**config.mk**
```make
export PLATFORM = ihp-sg13g2
export DESIGN_NAME = opcode_core
export DESIGN_NICKNAME = d
export VERILOG_FILES = /design/src/rtl/opcode_pkg.sv /design/src/rtl/opcode_core_out_fifo.sv /design/src/rtl/opcode_core.sv
export SDC_FILE = /design/constraint.sdc
export NUM_CORES = 1
export LEC_CHECK = 0
export BUFFER_PORTS_ARGS = -buffer_cell sg13g2_buf_2
export CAP_MARGIN = 15
export CORE_ASPECT_RATIO = 0.9
export CORE_MARGIN = 24
export CORE_UTILIZATION = 54
export CTS_BUF_LIST = sg13g2_buf_8 sg13g2_buf_16
export CTS_CLUSTER_SIZE = 5
export DETAILED_ROUTE_END_ITERATION = 10
export PLACE_DENSITY = 0.8
export SYNTH_ARGS = -nofsm -noshare
export SYNTH_HDL_FRONTEND = slang
export SYNTH_HIERARCHICAL = 1
export SYNTH_SLANG_ARGS = --single-unit
```
**constraint.sdc**
```tcl
create_clock -name clk -period 2.7 [get_ports clk]
set_input_delay 0.405 -clock clk [delete_from_list [all_inputs] [get_ports clk]]
set_output_delay 0.405 -clock clk [all_outputs]
set_load 0.02 [all_outputs]
```
**src/rtl/opcode_pkg.sv**
```systemverilog
// Shared encodings for the 3-bit opcode machine: opcodes, combo selectors,
// FSM states and the instruction-pointer width helper.
package opcode_pkg;

    localparam logic [2:0] OP_ADV = 3'd0;
    localparam logic [2:0] OP_BXL = 3'd1;
    localparam logic [2:0] OP_BST = 3'd2;
    localparam logic [2:0] OP_JNZ = 3'd3;
    localparam logic [2:0] OP_BXC = 3'd4;
    localparam logic [2:0] OP_OUT = 3'd5;
    localparam logic [2:0] OP_BDV = 3'd6;
    localparam logic [2:0] OP_CDV = 3'd7;

    localparam logic [2:0] CMB_A   = 3'd4;
    localparam logic [2:0] CMB_B   = 3'd5;
    localparam logic [2:0] CMB_C   = 3'd6;
    localparam logic [2:0] CMB_RSV = 3'd7;

    typedef enum logic [1:0] {
        ST_IDLE  = 2'd0,
        ST_RUN   = 2'd1,
        ST_HALT  = 2'd2,
        ST_ABORT = 2'd3
    } state_t;

    // One extra bit so that stepping past the end of the store is still representable.
    function automatic int ip_width(input int depth);
        return $clog2(depth) + 1;
    endfunction

endpackage

```
**src/rtl/opcode_core_out_fifo.sv**
```systemverilog
// Small output FIFO with push/pop/flush; head value reads as zero when empty.
module out_fifo #(
    parameter int WIDTH = 3,
    parameter int DEPTH = 4
) (
    input  logic             clk,
    input  logic             rstn,
    input  logic             push,
    input  logic             pop,
    input  logic             flush,
    input  logic [WIDTH-1:0] wdata,
    output logic [WIDTH-1:0] rdata,
    output logic             full,
    output logic             empty
);

    localparam int AW = $clog2(DEPTH);
    localparam int CW = AW + 1;

    logic [WIDTH-1:0] r_mem [DEPTH];
    logic [AW-1:0]    r_wr_ptr;
    logic [AW-1:0]    r_rd_ptr;
    logic [CW-1:0]    r_count;
    logic             w_do_push;
    logic             w_do_pop;

    assign full      = (r_count == CW'(DEPTH));
    assign empty     = (r_count == CW'(0));
    assign w_do_pop  = pop && !empty;
    assign w_do_push = push && (!full || w_do_pop);
    assign rdata     = empty ? WIDTH'(0) : r_mem[r_rd_ptr];

    // Pointer and occupancy tracking; flush wins over any same-cycle pop.
    always_ff @(posedge clk or negedge rstn) begin
        if (!rstn) begin
            r_wr_ptr <= AW'(0);
            r_rd_ptr <= AW'(0);
            r_count  <= CW'(0);
        end else if (flush) begin
            r_wr_ptr <= AW'(0);
            r_rd_ptr <= AW'(0);
            r_count  <= CW'(0);
        end else begin
            if (w_do_push) r_wr_ptr <= r_wr_ptr + AW'(1);
            if (w_do_pop)  r_rd_ptr <= r_rd_ptr + AW'(1);
            case ({w_do_push, w_do_pop})
                2'b10:   r_count <= r_count + CW'(1);
                2'b01:   r_count <= r_count - CW'(1);
                default: r_count <= r_count;
            endcase
        end
    end

    // Storage array; contents are don't-care until written.
    always_ff @(posedge clk) begin
        if (w_do_push && !flush) r_mem[r_wr_ptr] <= wdata;
    end

endmodule

```
**src/rtl/opcode_core.sv**
```systemverilog
// 3-bit-opcode execute machine: program store, fetch/decode/execute of eight
// opcodes on A/B/C, buffered output stream and a step-limit watchdog.
module opcode_core
    import opcode_pkg::*;
#(
    parameter int REG_W      = 48,
    parameter int PROG_DEPTH = 16,
    parameter int OUT_DEPTH  = 4,
    parameter int MAX_STEPS  = 65535
) (
    input  logic                          clk,
    input  logic                          rstn,
    input  logic                          prog_we,
    input  logic [$clog2(PROG_DEPTH)-1:0] prog_addr,
    input  logic [2:0]                    prog_wdata,
    input  logic [$clog2(PROG_DEPTH):0]   prog_len,
    input  logic [REG_W-1:0]              init_a,
    input  logic [REG_W-1:0]              init_b,
    input  logic [REG_W-1:0]              init_c,
    input  logic                          start,
    output logic                          busy,
    output logic                          halted,
    output logic                          aborted,
    output logic [2:0]                    out_data,
    output logic                          out_valid,
    input  logic                          out_ready,
    output logic [REG_W-1:0]              reg_a,
    output logic [REG_W-1:0]              reg_b,
    output logic [REG_W-1:0]              reg_c
);

    localparam int PA_W = $clog2(PROG_DEPTH);
    localparam int IP_W = ip_width(PROG_DEPTH);
    localparam int SC_W = $clog2(MAX_STEPS + 1);

    logic [2:0]       r_mem [PROG_DEPTH];
    state_t           r_state, w_state_nxt;
    logic [IP_W-1:0]  r_ip, w_ip_nxt, r_len, w_len_nxt;
    logic [REG_W-1:0] r_a, r_b, r_c, w_a_nxt, w_b_nxt, w_c_nxt;
    logic [SC_W-1:0]  r_steps, w_steps_nxt;

    logic [IP_W-1:0]  w_ip1, w_ip2, w_lit_ip;
    logic [2:0]       w_opcode, w_operand;
    logic [REG_W-1:0] w_lit, w_combo, w_shift;
    logic             w_halt_chk, w_stall, w_exec, w_push, w_pop, w_start, w_last;
    logic             w_full, w_empty;

    assign w_ip1      = r_ip + IP_W'(1);
    assign w_ip2      = r_ip + IP_W'(2);
    assign w_opcode   = r_mem[r_ip[PA_W-1:0]];
    assign w_operand  = r_mem[w_ip1[PA_W-1:0]];
    assign w_lit      = REG_W'(w_operand);
    assign w_lit_ip   = IP_W'(w_operand);
    assign w_halt_chk = (w_ip1 >= r_len);
    // Compare the full combo value so large register operands cannot alias to small shifts.
    assign w_shift    = (w_combo >= REG_W'(REG_W)) ? REG_W'(0) : (r_a >> w_combo);

    assign w_pop   = !w_empty && out_ready;
    assign w_stall = (w_opcode == OP_OUT) && w_full && !w_pop;
    assign w_exec  = (r_state == ST_RUN) && !w_halt_chk && !w_stall;
    assign w_push  = w_exec && (w_opcode == OP_OUT);
    assign w_start = start && (r_state != ST_RUN);
    assign w_last  = (r_steps == SC_W'(MAX_STEPS - 1));

    assign busy      = (r_state == ST_RUN);
    assign halted    = (r_state == ST_HALT);
    assign aborted   = (r_state == ST_ABORT);
    assign out_valid = !w_empty;
    assign reg_a     = r_a;
    assign reg_b     = r_b;
    assign reg_c     = r_c;

    // Combo operand decode.
    always_comb begin
        w_combo = REG_W'(0);
        case (w_operand)
            CMB_A:   w_combo = r_a;
            CMB_B:   w_combo = r_b;
            CMB_C:   w_combo = r_c;
            CMB_RSV: w_combo = REG_W'(0);
            default: w_combo = w_lit;
        endcase
    end

    // Next-state logic for the run FSM.
    always_comb begin
        w_state_nxt = r_state;
        case (r_state)
            ST_IDLE, ST_HALT, ST_ABORT: begin
                if (w_start) w_state_nxt = ST_RUN;
                else         w_state_nxt = r_state;
            end
            ST_RUN: begin
                if (w_halt_chk)           w_state_nxt = ST_HALT;
                else if (w_exec && w_last) w_state_nxt = ST_ABORT;
                else                      w_state_nxt = ST_RUN;
            end
            default: w_state_nxt = ST_IDLE;
        endcase
    end

    // Datapath next values: load on start, otherwise execute one instruction.
    always_comb begin
        w_a_nxt     = r_a;
        w_b_nxt     = r_b;
        w_c_nxt     = r_c;
        w_ip_nxt    = r_ip;
        w_len_nxt   = r_len;
        w_steps_nxt = r_steps;
        if (w_start) begin
            w_a_nxt     = init_a;
            w_b_nxt     = init_b;
            w_c_nxt     = init_c;
            w_ip_nxt    = IP_W'(0);
            w_len_nxt   = prog_len;
            w_steps_nxt = SC_W'(0);
        end else if (w_exec) begin
            w_steps_nxt = r_steps + SC_W'(1);
            w_ip_nxt    = w_ip2;
            case (w_opcode)
                OP_ADV:  w_a_nxt  = w_shift;
                OP_BXL:  w_b_nxt  = r_b ^ w_lit;
                OP_BST:  w_b_nxt  = REG_W'(w_combo[2:0]);
                OP_JNZ:  w_ip_nxt = (r_a != REG_W'(0)) ? w_lit_ip : w_ip2;
                OP_BXC:  w_b_nxt  = r_b ^ r_c;
                OP_OUT:  w_a_nxt  = r_a;
                OP_BDV:  w_b_nxt  = w_shift;
                OP_CDV:  w_c_nxt  = w_shift;
                default: w_a_nxt  = r_a;
            endcase
        end else begin
            w_ip_nxt = r_ip;
        end
    end

    // Architectural state registers.
    always_ff @(posedge clk or negedge rstn) begin
        if (!rstn) begin
            r_state <= ST_IDLE;
            r_ip    <= IP_W'(0);
            r_len   <= IP_W'(0);
            r_a     <= REG_W'(0);
            r_b     <= REG_W'(0);
            r_c     <= REG_W'(0);
            r_steps <= SC_W'(0);
        end else begin
            r_state <= w_state_nxt;
            r_ip    <= w_ip_nxt;
            r_len   <= w_len_nxt;
            r_a     <= w_a_nxt;
            r_b     <= w_b_nxt;
            r_c     <= w_c_nxt;
            r_steps <= w_steps_nxt;
        end
    end

    // Program store is deliberately left unreset; writes are locked out during a run.
    always_ff @(posedge clk) begin
        if (prog_we && (r_state != ST_RUN)) r_mem[prog_addr] <= prog_wdata;
    end

    out_fifo #(
        .WIDTH (3),
        .DEPTH (OUT_DEPTH)
    ) u_out_fifo (
        .clk   (clk),
        .rstn  (rstn),
        .push  (w_push),
        .pop   (w_pop),
        .flush (w_start),
        .wdata (w_combo[2:0]),
        .rdata (out_data),
        .full  (w_full),
        .empty (w_empty)
    );

endmodule

```
* After elaboration in Yosys (flattened, before gate mapping)
Memories as Yosys holds them, arrays and structs flattened.
Index checks and enable logic that the tools add are counted.
** Word-level totals
- Flip-flop bits (word level) :: 179
- Latch bits :: 0
- RAM bits :: 60
- Memory bits (read-only) :: 0
- Input port bits :: 161
- Logic and storage cells :: 110
- Memories kept :: 2
** Memory list
- r_mem :: depth 16, width 3, read ports 2, clocked after memory_dff 0, wr ports 1, RTL line opcode_core.sv:36 : logic [2:0] r_mem [PROG_DEPTH];
- u_out_fifo.r_mem :: depth 4, width 3, read ports 1, clocked after memory_dff 0, wr ports 1, RTL line opcode_core_out_fifo.sv:20 : logic [WIDTH-1:0] r_mem [DEPTH];
** Cells by class
- Add/sub/neg operators :: 7
- Multiply operators :: 0
- Divide/modulo/power cells :: 0
- Magnitude comparators :: 2
- Equality and inequality tests :: 20
- Shifts and indexed selects :: 1
- Multiplexer cells :: 32
- Bitwise operators :: 2
- Reduce and logical (&&, ||, !) cells :: 34
** Operators with widths (number)
- $mux W48 :: 9
- $pmux W48 S4 :: 2
- $ge A48 B6 Y1 const B :: 1
- $reduce_bool A48 Y1 :: 1
- $shr A48 B48 Y48 :: 1
- $xor A48 B3 Y48 :: 1
- $xor A48 B48 Y48 :: 1
- $mux W16 :: 2
- $eq A3 B3 Y1 const B :: 9
- $mux W5 :: 4
- $add A16 B1 Y16 const B :: 1
- $eq A16 B16 Y1 const B :: 1
- $mux W2 :: 7
- $logic_and A1 B1 Y1 :: 12
- $reduce_bool A2 Y1 :: 5
- $eq A2 B2 Y1 const B :: 3
- $eq A3 B2 Y1 const B :: 2
- $logic_not A1 Y1 :: 6
- $logic_not A3 Y1 :: 2
- $mux W3 :: 2
- $pmux W3 S2 :: 1
- $reduce_and A2 Y1 :: 3
- $add A5 B1 Y5 const B :: 1
- $add A5 B2 Y5 const B :: 1
- 14 further kinds :: 20

* Depth between registers and ports, before layout
Gate-level depths: netlist of the first run.
- Depth after elaboration :: 12
- Gate-level depth with buffers :: 21
- Mapped depth without buffers :: 13

* By module
Netlist of the first run, hierarchy kept.
** Modules (own cells, without submodules)
- opcode_core :: times used 1, cells an instance 2196, area each 32735.6 um^2, seq. area each 10777.5 um^2
- out_fifo :: times used 1, cells an instance 86, area each 1792.6 um^2, seq. area each 930.8 um^2

* Worst setup path before layout of the first run
OpenSTA, ideal clock, no wires.
- Path kind :: reg2reg
- Start point :: reg r_ip[0]
- End point :: reg r_c[13], in the netlist reg_c[13]
- Setup time :: 0.118 ns
- Arrival :: 2.366 ns
- Path slack :: 0.215 ns
- Stages on the path, launching flop included :: 20
- Period minus slack after synthesis :: 2.485 ns
- Cells stage by stage :: dfrbpq_1 -> buf_16 -> nand3_1 -> xnor2_1 -> buf_8 -> mux2_2 -> a22oi_1 -> buf_8 -> buf_16 -> buf_16 -> mux2_2 -> a221oi_1 -> buf_4 -> nand2_2 -> a21oi_1 -> a21oi_1 -> or4_1 -> buf_1 -> o21ai_1 -> mux2_1
** On the way
- Longest elaborated chain between the ends :: 9
** Ends and longest elaborated chain
- start: declaration :: RTL line opcode_core.sv:38 : logic [IP_W-1:0] r_ip, w_ip_nxt, r_len, w_len_nxt;
- start signal: assignment :: RTL line opcode_core.sv:148 : r_ip <= w_ip_nxt;
- $add A5 B1 Y5 :: RTL line opcode_core.sv:48 : assign w_ip1 = r_ip + IP_W'(1);
- $mem_v2 Z16 W3
- $eq A3 B3 Y1 :: RTL line opcode_core.sv:76 : case (w_operand)
- $pmux W48 S4 :: RTL line opcode_core.sv:76
- $ge A48 B6 Y1 / $shr A48 B48 Y48 (equally long branches) :: RTL line opcode_core.sv:56 : assign w_shift = (w_combo >= REG_W'(REG_W)) ? REG_W'(0) : (r_a >> w_combo);
- $mux W48 :: RTL line opcode_core.sv:56
- $mux W48 :: RTL line opcode_core.sv:120 : case (w_opcode)
- $mux W48 :: RTL line opcode_core.sv:117 : end else if (w_exec) begin
- $mux W48 :: RTL line opcode_core.sv:110 : if (w_start) begin
- end signal: assignment :: RTL line opcode_core.sv:152 : r_c <= w_c_nxt;
- end: declaration :: RTL line opcode_core.sv:39 : logic [REG_W-1:0] r_a, r_b, r_c, w_a_nxt, w_b_nxt, w_c_nxt;
Parallel ways exist; a longest one is shown, timed or not. The select of a mux whose other input is x is not followed.
A chain may end at the register's enable or synchronous reset.

* Worst setup path after layout of the first run
- Start point :: reg r_ip[0]
- End point :: reg r_a[3], in the netlist reg_a[3]
** On the way
- Longest elaborated chain between the ends :: 9
** Ends and longest elaborated chain
- $add A5 B1 Y5 :: RTL line opcode_core.sv:48
- $mem_v2 Z16 W3
- $eq A3 B3 Y1 :: RTL line opcode_core.sv:76
- $pmux W48 S4 :: RTL line opcode_core.sv:76
- $ge A48 B6 Y1 / $shr A48 B48 Y48 (equally long branches) :: RTL line opcode_core.sv:56
- $mux W48 :: RTL line opcode_core.sv:56
- $mux W48 :: RTL line opcode_core.sv:120
- $mux W48 :: RTL line opcode_core.sv:117
- $mux W48 :: RTL line opcode_core.sv:110
- end signal: assignment :: RTL line opcode_core.sv:150 : r_a <= w_a_nxt;
- end: declaration :: RTL line opcode_core.sv:39
Parallel ways exist; a longest one is shown, timed or not. The select of a mux whose other input is x is not followed.

==> key figures, run 1 <==
Cells and area
  • Antenna Cells: 0
  • Share of layout cells above drive strength 1: 25.1%
  • Layout Nets: 3,487
  • P&R area growth vs syn: 33.7%
  • Post-route cell area: 46,200 sq um
  • Fillers: 2,449

Timing
  • Fmax: 0.326 GHz
  • Hold_ws: 0.246 ns
  • Setup Total Neg Slack: -28.25 ns
  • Worst setup margin: -0.366 ns
  • RSZ-0062 raised after global routing: true
  • Final setup vio count: 146
  • Slew Viols, Final: 0
  • Skew final: 0.0173 ns
  • Max-slew headroom: 72.7%
  • Crit share post-route: 114%
  • Slew @ Worst Pin: 0.684 ns
  • Hold Vio Cnt, Final: 0
  • Max-fanout violation count: 0
  • Final Critical Period: 3.07 ns

Logic synthesis
  • Seq cells post-synth: 239
  • Ys Warns: 4
  • Ys flop type: dfrbpq_1
  • Share of the synthesized area in the top cell type: 33.9%
  • Leading area contributor after synthesis: dfrbpq_1
  • Xor/xnor share of the synthesized area: 1.81%
  • Top area cells in the synthesized netlist: dfrbpq_1 (34%), mux2_1 (6.8%), mux4_1 (5.3%)
  • Netlist cell types: 46
  • Most frequent cell after synthesis: dfrbpq_1
  • Compound-gate portion of the synthesized area: 18.4%
  • List of most frequent post-synthesis cells: dfrbpq_1 (239), o21ai_1 (175), nor2_1 (173), a21oi_1 (160), nand2_1 (141)
  • Post-synthesis simple-gate area fraction: 21.9%
  • Syn Std Cell Area: 34,500 sq um
  • Cells after Synth: 2,282
  • Largest family of logic cells by synthesized area: simple AND/OR/NAND/NOR gates
  • Mean Syn Cell Area: 15.1 sq um
  • Seq/Total Area, Yosys: 33.9%
  • Post-synthesis mux area share: 12.3%

GRT
  • Global route overflow: 0
  • GRT Total Usage: 17.1%
  • First-pass GRT wire length: 175,000 um
  • Vias in the first global route: 21,800
  • Largest net degree at the start of global routing: 9
  • Initial antenna violation count: 0

Clock network
  • TritonCTS Buffers: 57
  • Hold-fix buffer count after cts: 0
  • Clock buffer depth: 3
  • Worst-Skew Late Latency: 0.33 ns
  • Num Clock Sinks: 239
  • # H-tree levels: 3
  • Root buffer cell: buf_8
  • CTS tree: built
  • Reg clk slew, reported paths: 0.03 ns

Setup path
  • WS Path Type: flop to flop
  • Crit. Startpoint: r_ip[0]$_DFFE_PN0P_
  • Worst-path maximum fanout: 7
  • Worst setup SP type: flop
  • Worst Path Required: 2.90 ns
  • Nature of the critical path endpoint: flop
  • Worst R2R Start: r_ip[0]$_DFFE_PN0P_
  • R2R setup slack: -0.37 ns
  • Data arrival time of the critical path: 3.27 ns

Job
  • Max-Cap Viols: 0

Floorplanning
  • Starting Density: 55.3%
  • Row count: 62
  • Die height: 288 um
  • I/O pin count: 312
  • Total core area: 62,400 sq um
  • TAP cells: 0
  • Die width: 315 um
  • Area of the die: 90,600 sq um

Detailed routing
  • Drt total wl: 134,000 um
  • Wire length on Metal2: 51,000 um
  • Post-route ant nets: 0
  • Detailed-route wire length per cell: 40.2 um
  • Vias/cell: 7.57
  • Initial DRT Pass Iterations: 5
  • Wire length on Metal4: 24,100 um
  • DRC errors left: 0
  • Via Count: 25,200
  • Metal3 wire length: 55,400 um
  • Initial DRC Count: 3,464

Placed design
  • GP Congestion: 0.667
  • Dpl hpwl: 99,800 um
  • Placed Area: 40,700 sq um
  • Buffers on Ports: 311

Hold path
  • Worst Hold Launch: init_c[33]
  • Worst Hold Class: input port to flop

Status
  • Violated checks: setup timing
  • Status: complete, but fails checks
stage by stage:
stage | std cells | util [%] | worst slack, ns
floorplan | 2340 | - | 0.215
global placement | 3091 | 65.2 | -0.170
detailed placement | 3093 | 65.3 | -0.243
CTS | 3234 | 71.2 | -0.0638
global route | 3325 | 74.0 | -0.465
finish | 3325 | 74.0 | -0.366
cells by family (layout without fill, tap and decap cells):
group / count (synthesis) / count (layout)
simple gates: 828 / 828
compound gates: 601 / 601
xor+xnor: 43 / 43
flops: 239 / 239
mux: 181 / 181
buf+inv: 388 / 1373
other cells: 2 / 60
final timing paths:
| path | end | cells past startpoint |
|---|---|---|
| max | reg_a[3]$_DFFE_PN0P_ | 19 |
| min | reg_c[33]$_DFFE_PN0P_ | 3 |
| max reg2reg | reg_a[3]$_DFFE_PN0P_ | 19 |
| min reg2reg | u_out_fifo/r_mem[0][0]$_DFFE_PP_ | 1 |
| max in group asynchronous | reg_a[30]$_DFFE_PN0P_ | 4 |
| min in group asynchronous | r_steps[10]$_DFFE_PN0P_ | 1 |
sequential cells by signal, indices dropped and copies added (netlist names):
register	count
r_steps	16
r_mem	48
r_state	2
reg_b	48
r_ip	5
u_out_fifo/r_wr_ptr	2
r_len	5
reg_c	48
u_out_fifo/r_rd_ptr	2
u_out_fifo/r_count	3
reg_a	48
u_out_fifo/r_mem	12
cells in the final DEF (no fill, tap or decap), types with 17 or more instances in the layout:
| cell type | count |
|---|---|
| buf_1 | 606 |
| buf_2 | 458 |
| dfrbpq_1 | 237 |
| o21ai_1 | 175 |
| nor2_1 | 153 |
| a22oi_1 | 138 |
| a21oi_1 | 132 |
| nand2_1 | 123 |
| mux2_1 | 123 |
| inv_1 | 98 |
| nand3_1 | 95 |
| and2_1 | 91 |
| a221oi_1 | 90 |
| buf_8 | 88 |
| buf_16 | 60 |
| tiehi | 60 |
| buf_4 | 54 |
| nand4_1 | 49 |
| mux4_1 | 48 |
| nor3_1 | 45 |
| a21oi_2 | 37 |
| nor4_1 | 35 |
| nand2_2 | 31 |
| xnor2_1 | 30 |
| nor2_2 | 27 |
| nand3b_1 | 27 |
| and3_1 | 26 |
| nand2b_1 | 25 |
| a21o_1 | 25 |
| nor3_2 | 17 |
| nor2b_1 | 17 |
routing by layer:
metal	GRT usage (%)	part of all wire, %	vias up
Metal3	27.3	42	2972
Metal5	0.387	2.2	-
Metal1	-	-	10500
Metal2	38.4	38	11400
Metal4	3.71	18	341
area by class of cell:
type                    count  area, sq um  area share [%]
multi-input cells        1653        19300            41.8
clock buffers              57         2390            5.17
tie cells                  60          435           0.943
inverters                 106          604            1.31
repair buffers           1209        11700            25.4
flip-flops and latches    239        11700            25.4
clock inverters             1         5.44          0.0118
worst max-delay path, stage by stage, from the launching register on:
cell and delay (ns):
dfrbpq_2 0.26, nand3_1 0.18, xnor2_1 0.13, buf_2 0.10, buf_1 0.08, mux4_1 0.18
buf_2 0.13, mux2_2 0.23, nor2_2 0.12, buf_8 0.11, buf_1 0.08, a22oi_1 0.10
and2_1 0.18, mux4_1 0.23, a22oi_1 0.20, a221oi_1 0.17, buf_2 0.12, a221oi_1 0.14
buf_2 0.14, a21oi_2 0.04
timing repair:
item | 4_1_cts | 5_1_grt
setup buffers | 85 | 104
pin swaps | 102 | 163
setup endpoints to repair | 157 | 167
resized for setup | 112 | 171
Power of run 1 is left out: the tool's default activity adds up to more than one toggle a clock period on the data nets, which glitch-free logic cannot reach.
==> run 2: changes to the inputs <==
--- a/config.mk
+++ b/config.mk
@@ -14,6 +14,7 @@
 export CTS_CLUSTER_SIZE = 5
 export DETAILED_ROUTE_END_ITERATION = 10
 export PLACE_DENSITY = 0.8
+export SKIP_LAST_GASP = 1
 export SYNTH_ARGS = -nofsm -noshare
 export SYNTH_HDL_FRONTEND = slang
 export SYNTH_HIERARCHICAL = 1
==> key figures, run 2 (synthesis gave the netlist of run 1 again) <==
Placed design
  • Dpl hpwl: 99,800 um (unchanged)
  • Buffers on Ports: 311 (unchanged)
  • GP Congestion: 0.667 (unchanged)

Clock network
  • Clock buffer depth: 3 (unchanged)
  • Worst-Skew Late Latency: 0.34 ns (about the same)
  • CTS tree: built
  • Reg clk slew, reported paths: 0.03 ns (about the same)
  • TritonCTS Buffers: 57 (unchanged)
  • Root buffer cell: buf_8
  • # H-tree levels: 3 (unchanged)
  • Num Clock Sinks: 239 (unchanged)

Floorplanning
  • Die height: 288 um (unchanged)
  • TAP cells: 0 (unchanged)
  • Starting Density: 55.3% (unchanged)
  • Area of the die: 90,600 sq um (unchanged)
  • I/O pin count: 312 (unchanged)
  • Total core area: 62,400 sq um (unchanged)
  • Row count: 62 (unchanged)
  • Die width: 315 um (unchanged)

Detailed routing
  • Vias/cell: 7.56 (-0.21%)
  • Detailed-route wire length per cell: 40.2 um (+0.20%)
  • Initial DRT Pass Iterations: 5 (unchanged)
  • Via Count: 25,200 (-0.032%)
  • Metal3 wire length: 56,100 um (+1.2%)
  • Wire length on Metal4: 23,800 um (-1.0%)
  • Initial DRC Count: 3,392 (-2.1%)
  • Drt total wl: 134,000 um (+0.38%)
  • DR top layer: Metal5
  • Wire length on Metal2: 51,600 um (+1.1%)
  • DRC errors left: 0 (unchanged)
  • Post-route ant nets: 0 (unchanged)

Status
  • Status: complete, but fails checks
  • Violated checks: setup timing

Setup path
  • Worst-path maximum fanout: 7 (unchanged)
  • Worst Path Required: 2.90 ns (about the same)
  • Data arrival time of the critical path: 3.50 ns (+0.23 ns)
  • Worst setup SP type: flop
  • WS Path Type: flop to flop
  • FF-to-FF path depth: 19 (unchanged)
  • Nature of the critical path endpoint: flop

Hold path
  • Worst Hold Class: input port to flop
  • Hold path depth: 3 (unchanged)

Cells and area
  • Reg area: 11,700 sq um (unchanged)
  • Antenna Cells: 0 (unchanged)
  • Area of the multi-input gates: 19,300 sq um (+0.23%)
  • Layout Nets: 3,493 (+0.17%)
  • Fillers: 2,425 (-0.98%)
  • Share of layout cells above drive strength 1: 25.8% (+0.65 points)
  • P&R area growth vs syn: 34.1%
  • Commonest non-fill, non-tap cell in the layout: buf_1
  • Most frequent cells in the layout: buf_1 (599), buf_2 (471), dfrbpq_1 (237)

GRT
  • GRT Total Usage: 17.1% (-0.032 points)
  • Initial antenna violation count: 0 (unchanged)
  • Vias in the first global route: 21,900 (+0.30%)
  • First-pass GRT wire length: 175,000 um (-0.16%)
  • Global route overflow: 0 (unchanged)
  • Largest net degree at the start of global routing: 9 (unchanged)

Timing
  • Crit share post-route: 122% (+8.9 points)
  • Max-fanout violation count: 0 (unchanged)
  • Worst setup margin: -0.607 ns (-0.241 ns)
  • Hold Vio Cnt, Final: 0 (unchanged)
  • RSZ-0062 raised after global routing: true
  • Fmax: 0.302 GHz (-7.3%)
  • Final setup vio count: 143 (-2.1%)
  • Max-slew headroom: 72.8% (about the same)
  • Skew final: 0.0189 ns (+0.00156 ns)
  • Hold_ws: 0.243 ns (-0.00376 ns)
  • Final Critical Period: 3.31 ns (+0.241 ns)
  • Slew @ Worst Pin: 0.683 ns (-0.00138 ns)
  • Slew Viols, Final: 0 (unchanged)

Job
  • Max-Cap Viols: 0 (unchanged)
## run 2: area by class of cell
type | count | area share, %
multi-input combinational | 1653 | 41.7
timing repair buffer | 1215 | 25.6
sequential | 239 | 25.3
clock buffer | 57 | 5.16
inverter | 106 | 1.30
tie | 60 | 0.940
clock inverter | 1 | 0.0118
## run 2: path summary, 6_finish.rpt
check	from	end	slack [ns]
min in group asynchronous	rstn	r_steps[10]$_DFFE_PN0P_	0.44
setup / recovery	r_ip[0]$_DFFE_PN0P_	reg_c[3]$_DFFE_PN0P_	-0.61
max in group asynchronous	rstn	reg_a[30]$_DFFE_PN0P_	1.46
hold / removal	init_c[35]	reg_c[35]$_DFFE_PN0P_	0.24
setup reg to reg	r_ip[0]$_DFFE_PN0P_	reg_c[3]$_DFFE_PN0P_	-0.61
hold reg to reg	u_out_fifo/r_mem[3][1]$_DFFE_PP_	u_out_fifo/r_mem[3][1]$_DFFE_PP_	0.32
## run 2: what timing repair did
item / 4_1_cts / 5_1_grt
setup buffers: 85 / 124
hold buffers: 0 / 0
gates resized for setup: 97 / 213
pin swaps: 97 / 219
setup endpoints to repair: 157 / 164
## run 2: per-stage QoR
stage / instance area (sq um) / TNS, ns / util [%] / setup slack [ns] / instances
4_1_cts: 44300 / -1.05 / 71.0 / -0.0699 / 3234
3_3_place_gp: 40700 / -7.58 / 65.2 / -0.170 / 3091
6_report: 46300 / -38.08 / 74.2 / -0.607 / 3331
2_1_floorplan: 35000 / 0 / - / 0.215 / 2340
3_5_place_dp: 40700 / -19.83 / 65.3 / -0.243 / 3093
5_1_grt: 46300 / -51.95 / 74.2 / -0.641 / 3331
## run 2: routing by layer
layer   vias to the layer above  track usage, %
Metal5                        -           0.376
Metal4                      286            3.66
Metal3                     2915            27.3
Metal2                    11400            38.3
Metal1                    10500               -
## run 2: critical path, stage by stage (launching register included)
cell and delay (ns):
dfrbpq_2 0.26, nand2_2 0.09, xnor2_1 0.12, buf_2 0.12
buf_8 0.09, mux4_1 0.24, buf_2 0.12, mux2_2 0.23
a21oi_2 0.15, buf_2 0.13, buf_1 0.09, o21ai_1 0.21
nor2_1 0.15, o21ai_1 0.14, a221oi_1 0.39, buf_2 0.20
a21o_1 0.14, buf_2 0.09, nand3_1 0.11, a22oi_1 0.10
Power of run 2 is left out for the same reason.
==> run 3: changes to the inputs <==
--- a/config.mk
+++ b/config.mk
@@ -7,7 +7,6 @@
 export LEC_CHECK = 0
 export BUFFER_PORTS_ARGS = -buffer_cell sg13g2_buf_2
 export CAP_MARGIN = 15
-export CORE_ASPECT_RATIO = 0.9
 export CORE_MARGIN = 24
 export CORE_UTILIZATION = 54
 export CTS_BUF_LIST = sg13g2_buf_8 sg13g2_buf_16
==> constraint.sdc (replaced) <==
create_clock -name clk -period 2.7 [get_ports clk]
set_input_delay 0.81 -clock clk [delete_from_list [all_inputs] [get_ports clk]]
set_output_delay 0.81 -clock clk [all_outputs]
set_load 0.02 [all_outputs]
==> key figures, run 3 (synthesis gave the netlist of run 1 again) <==
Status
  • Status: complete, but fails checks
  • Violated checks: setup timing

Floorplanning
  • Die height: 301 um (+4.5%)
  • Starting Density: 54.8% (-0.49 points)
  • Row count: 66 (+6.5%)
  • Total core area: 63,000 sq um (+0.89%)
  • Area of the die: 90,500 sq um (about the same)
  • I/O pin count: 312 (unchanged)
  • Die width: 301 um (-4.3%)
  • TAP cells: 0 (unchanged)

Clock network
  • Worst-Skew Late Latency: 0.36 ns (+0.02 ns)
  • TritonCTS Buffers: 57 (unchanged)
  • # H-tree levels: 3 (unchanged)
  • Root buffer cell: buf_8
  • Reg clk slew, reported paths: 0.02 ns (about the same)
  • Clock buffer depth: 3 (unchanged)
  • CTS tree: built
  • Num Clock Sinks: 239 (unchanged)

Setup path
  • Slowest Stage Delay on Critical Path: 0.30 ns (-0.09 ns)
  • CP top delay family: multiplexers
  • WP buf/inv: 5 (-2)
  • Crit. Startpoint: r_ip[1]$_DFFE_PN0P_
  • Worst setup SP type: flop
  • Critical path, cell by cell: nand2_2 -> xnor2_1 -> buf_2 -> mux4_1 -> mux2_2 -> buf_1 -> nand2b_1 -> buf_2 -> o21ai_1 -> a221oi_1 -> buf_2 -> buf_8 -> mux4_1 -> mux2_1 -> a221oi_1 -> a21o_2 -> o21ai_1
  • Worst R2R Start: r_ip[1]$_DFFE_PN0P_
  • FF-to-FF path depth: 17 (-2)
  • Worst-path maximum fanout: 4 (-3)
  • Reg2Reg Capture Point: reg_b[14]$_DFFE_PN0P_
  • CP max stage cell: mux4_1
  • Most frequent CP cell: buf_2
  • Worst Path Required: 2.90 ns (about the same)
  • CP Depth: 17 (-2)
  • Data arrival time of the critical path: 3.11 ns (-0.39 ns)
  • R2R setup slack: -0.21 ns (+0.40 ns)
  • WS Path Type: flop to flop
  • Setup crit end: reg_b[14]$_DFFE_PN0P_
  • Nature of the critical path endpoint: flop

Timing
  • Final Critical Period: 2.91 ns (-0.397 ns)
  • Slew Viols, Final: 0 (unchanged)
  • Hold Vio Cnt, Final: 0 (unchanged)
  • Fmax: 0.344 GHz (+14%)
  • Crit share post-route: 108% (-15 points)
  • Max-fanout violation count: 0 (unchanged)
  • RSZ-0062 raised after global routing: true
  • Slew @ Worst Pin: 0.457 ns (-0.226 ns)
  • Final setup vio count: 122 (-15%)
  • Skew final: 0.0414 ns (+0.0225 ns)
  • Max-slew headroom: 81.8% (+9.0 points)
  • Worst setup margin: -0.210 ns (+0.397 ns)

Detailed routing
  • Initial DRT Pass Iterations: 5 (unchanged)
  • Initial DRC Count: 3,444 (+1.5%)
  • Via Count: 24,200 (-3.8%)
  • Vias/cell: 7.45 (-1.4%)
  • Post-route ant nets: 0 (unchanged)
  • Drt total wl: 129,000 um (-3.5%)
  • Detailed-route wire length per cell: 39.8 um (-1.1%)
  • DRC errors left: 0 (unchanged)

Cells and area
  • Antenna Cells: 0 (unchanged)
  • Layout Nets: 3,410 (-2.4%)
  • Share of layout cells above drive strength 1: 25.6% (-0.20 points)
  • Finished Layout Cells: 3,248 (-2.5%)
  • Commonest non-fill, non-tap cell in the layout: buf_1
  • Most frequent cells in the layout: buf_1 (526), buf_2 (476), dfrbpq_1 (237)
  • P&R area growth vs syn: 30.7%

GRT
  • Global route overflow: 0 (unchanged)
  • Largest net degree at the start of global routing: 9 (unchanged)
  • GRT Total Usage: 17.3% (+0.20 points)
  • Vias in the first global route: 21,700 (-0.70%)
  • First-pass GRT wire length: 176,000 um (+0.55%)
  • Initial antenna violation count: 0 (unchanged)

Placed design
  • GP Congestion: 0.677 (+1.5%)
  • Placed insts: 3,072 (-0.68%)
  • Buffers on Ports: 311 (unchanged)
  • Place WS: -0.333 ns (-0.0903 ns)
  • Dpl hpwl: 104,000 um (+3.9%)

Job
  • Max-Cap Viols: 0 (unchanged)

Hold path
  • Worst Hold Class: flop to flop
[run 3: worst reg2reg max path, stage by stage (launching register included)]
cell	delay, ns
dfrbpq_2	0.23
nand2_2	0.08
xnor2_1	0.14
buf_2	0.13
mux4_1	0.30
mux2_2	0.20
buf_1	0.09
nand2b_1	0.10
buf_2	0.13
o21ai_1	0.13
a221oi_1	0.13
buf_2	0.13
buf_8	0.08
mux4_1	0.23
mux2_1	0.14
a221oi_1	0.22
a21o_2	0.23
o21ai_1	0.10
[run 3: cell type report]
type                       instances  area (sq um)
multi-input combinational       1653         19200
tie                               60           435
fill                            2698         17800
clock inverter                     1          5.44
sequential                       239         11700
clock buffer                      57          2390
timing repair buffer            1132         10800
inverter                         106           602
[run 3: stage by stage]
step | hold WS [ns] | cell area, sq um | utilization (%) | setup TNS, ns
3_3_place_gp | 0.309 | 40600 | 64.5 | -2.44
4_1_cts | 0.322 | 43400 | 68.9 | -0.0117
2_1_floorplan | 0.279 | 35000 | - | 0
3_5_place_dp | 0.315 | 40600 | 64.5 | -13.15
5_1_grt | 0.332 | 45100 | 71.7 | -20.59
6_report | 0.321 | 45100 | 71.7 | -10.56
[run 3: metal layers]
| layer | vias up | track usage [%] | wire length, um |
|---|---|---|---|
| Metal5 | - | 0.636 | 2450 |
| Metal4 | 276 | 4.17 | 21500 |
| Metal3 | 2569 | 27.4 | 56100 |
| Metal2 | 11000 | 38.2 | 49300 |
| Metal1 | 10400 | - | - |
[run 3: worst min path at each step]
stage	endpoint	slack (ns)	from	depth (start not counted)
floorplan	r_len[3]$_DFFE_PN0P_	0.28	r_len[3]$_DFFE_PN0P_	2
global placement	u_out_fifo/r_mem[3][2]$_DFFE_PP_	0.31	u_out_fifo/r_mem[3][2]$_DFFE_PP_	1
detailed placement	reg_a[32]$_DFFE_PN0P_	0.31	reg_a[32]$_DFFE_PN0P_	2
CTS	reg_a[32]$_DFFE_PN0P_	0.32	reg_a[32]$_DFFE_PN0P_	2
global route	u_out_fifo/r_mem[2][1]$_DFFE_PP_	0.33	u_out_fifo/r_mem[2][1]$_DFFE_PP_	1
finish	u_out_fifo/r_mem[2][2]$_DFFE_PP_	0.32	u_out_fifo/r_mem[2][2]$_DFFE_PP_	1
[run 3: what timing repair did]
| item | in CTS | in global routing |
|---|---|---|
| setup buffers | 33 | 94 |
| pin swaps | 32 | 161 |
| setup endpoints to repair | 153 | 171 |
| resized for setup | 35 | 198 |
| cloned | 0 | 0 |
| hold buffers | 0 | 0 |
Power of run 3 is left out for the same reason.
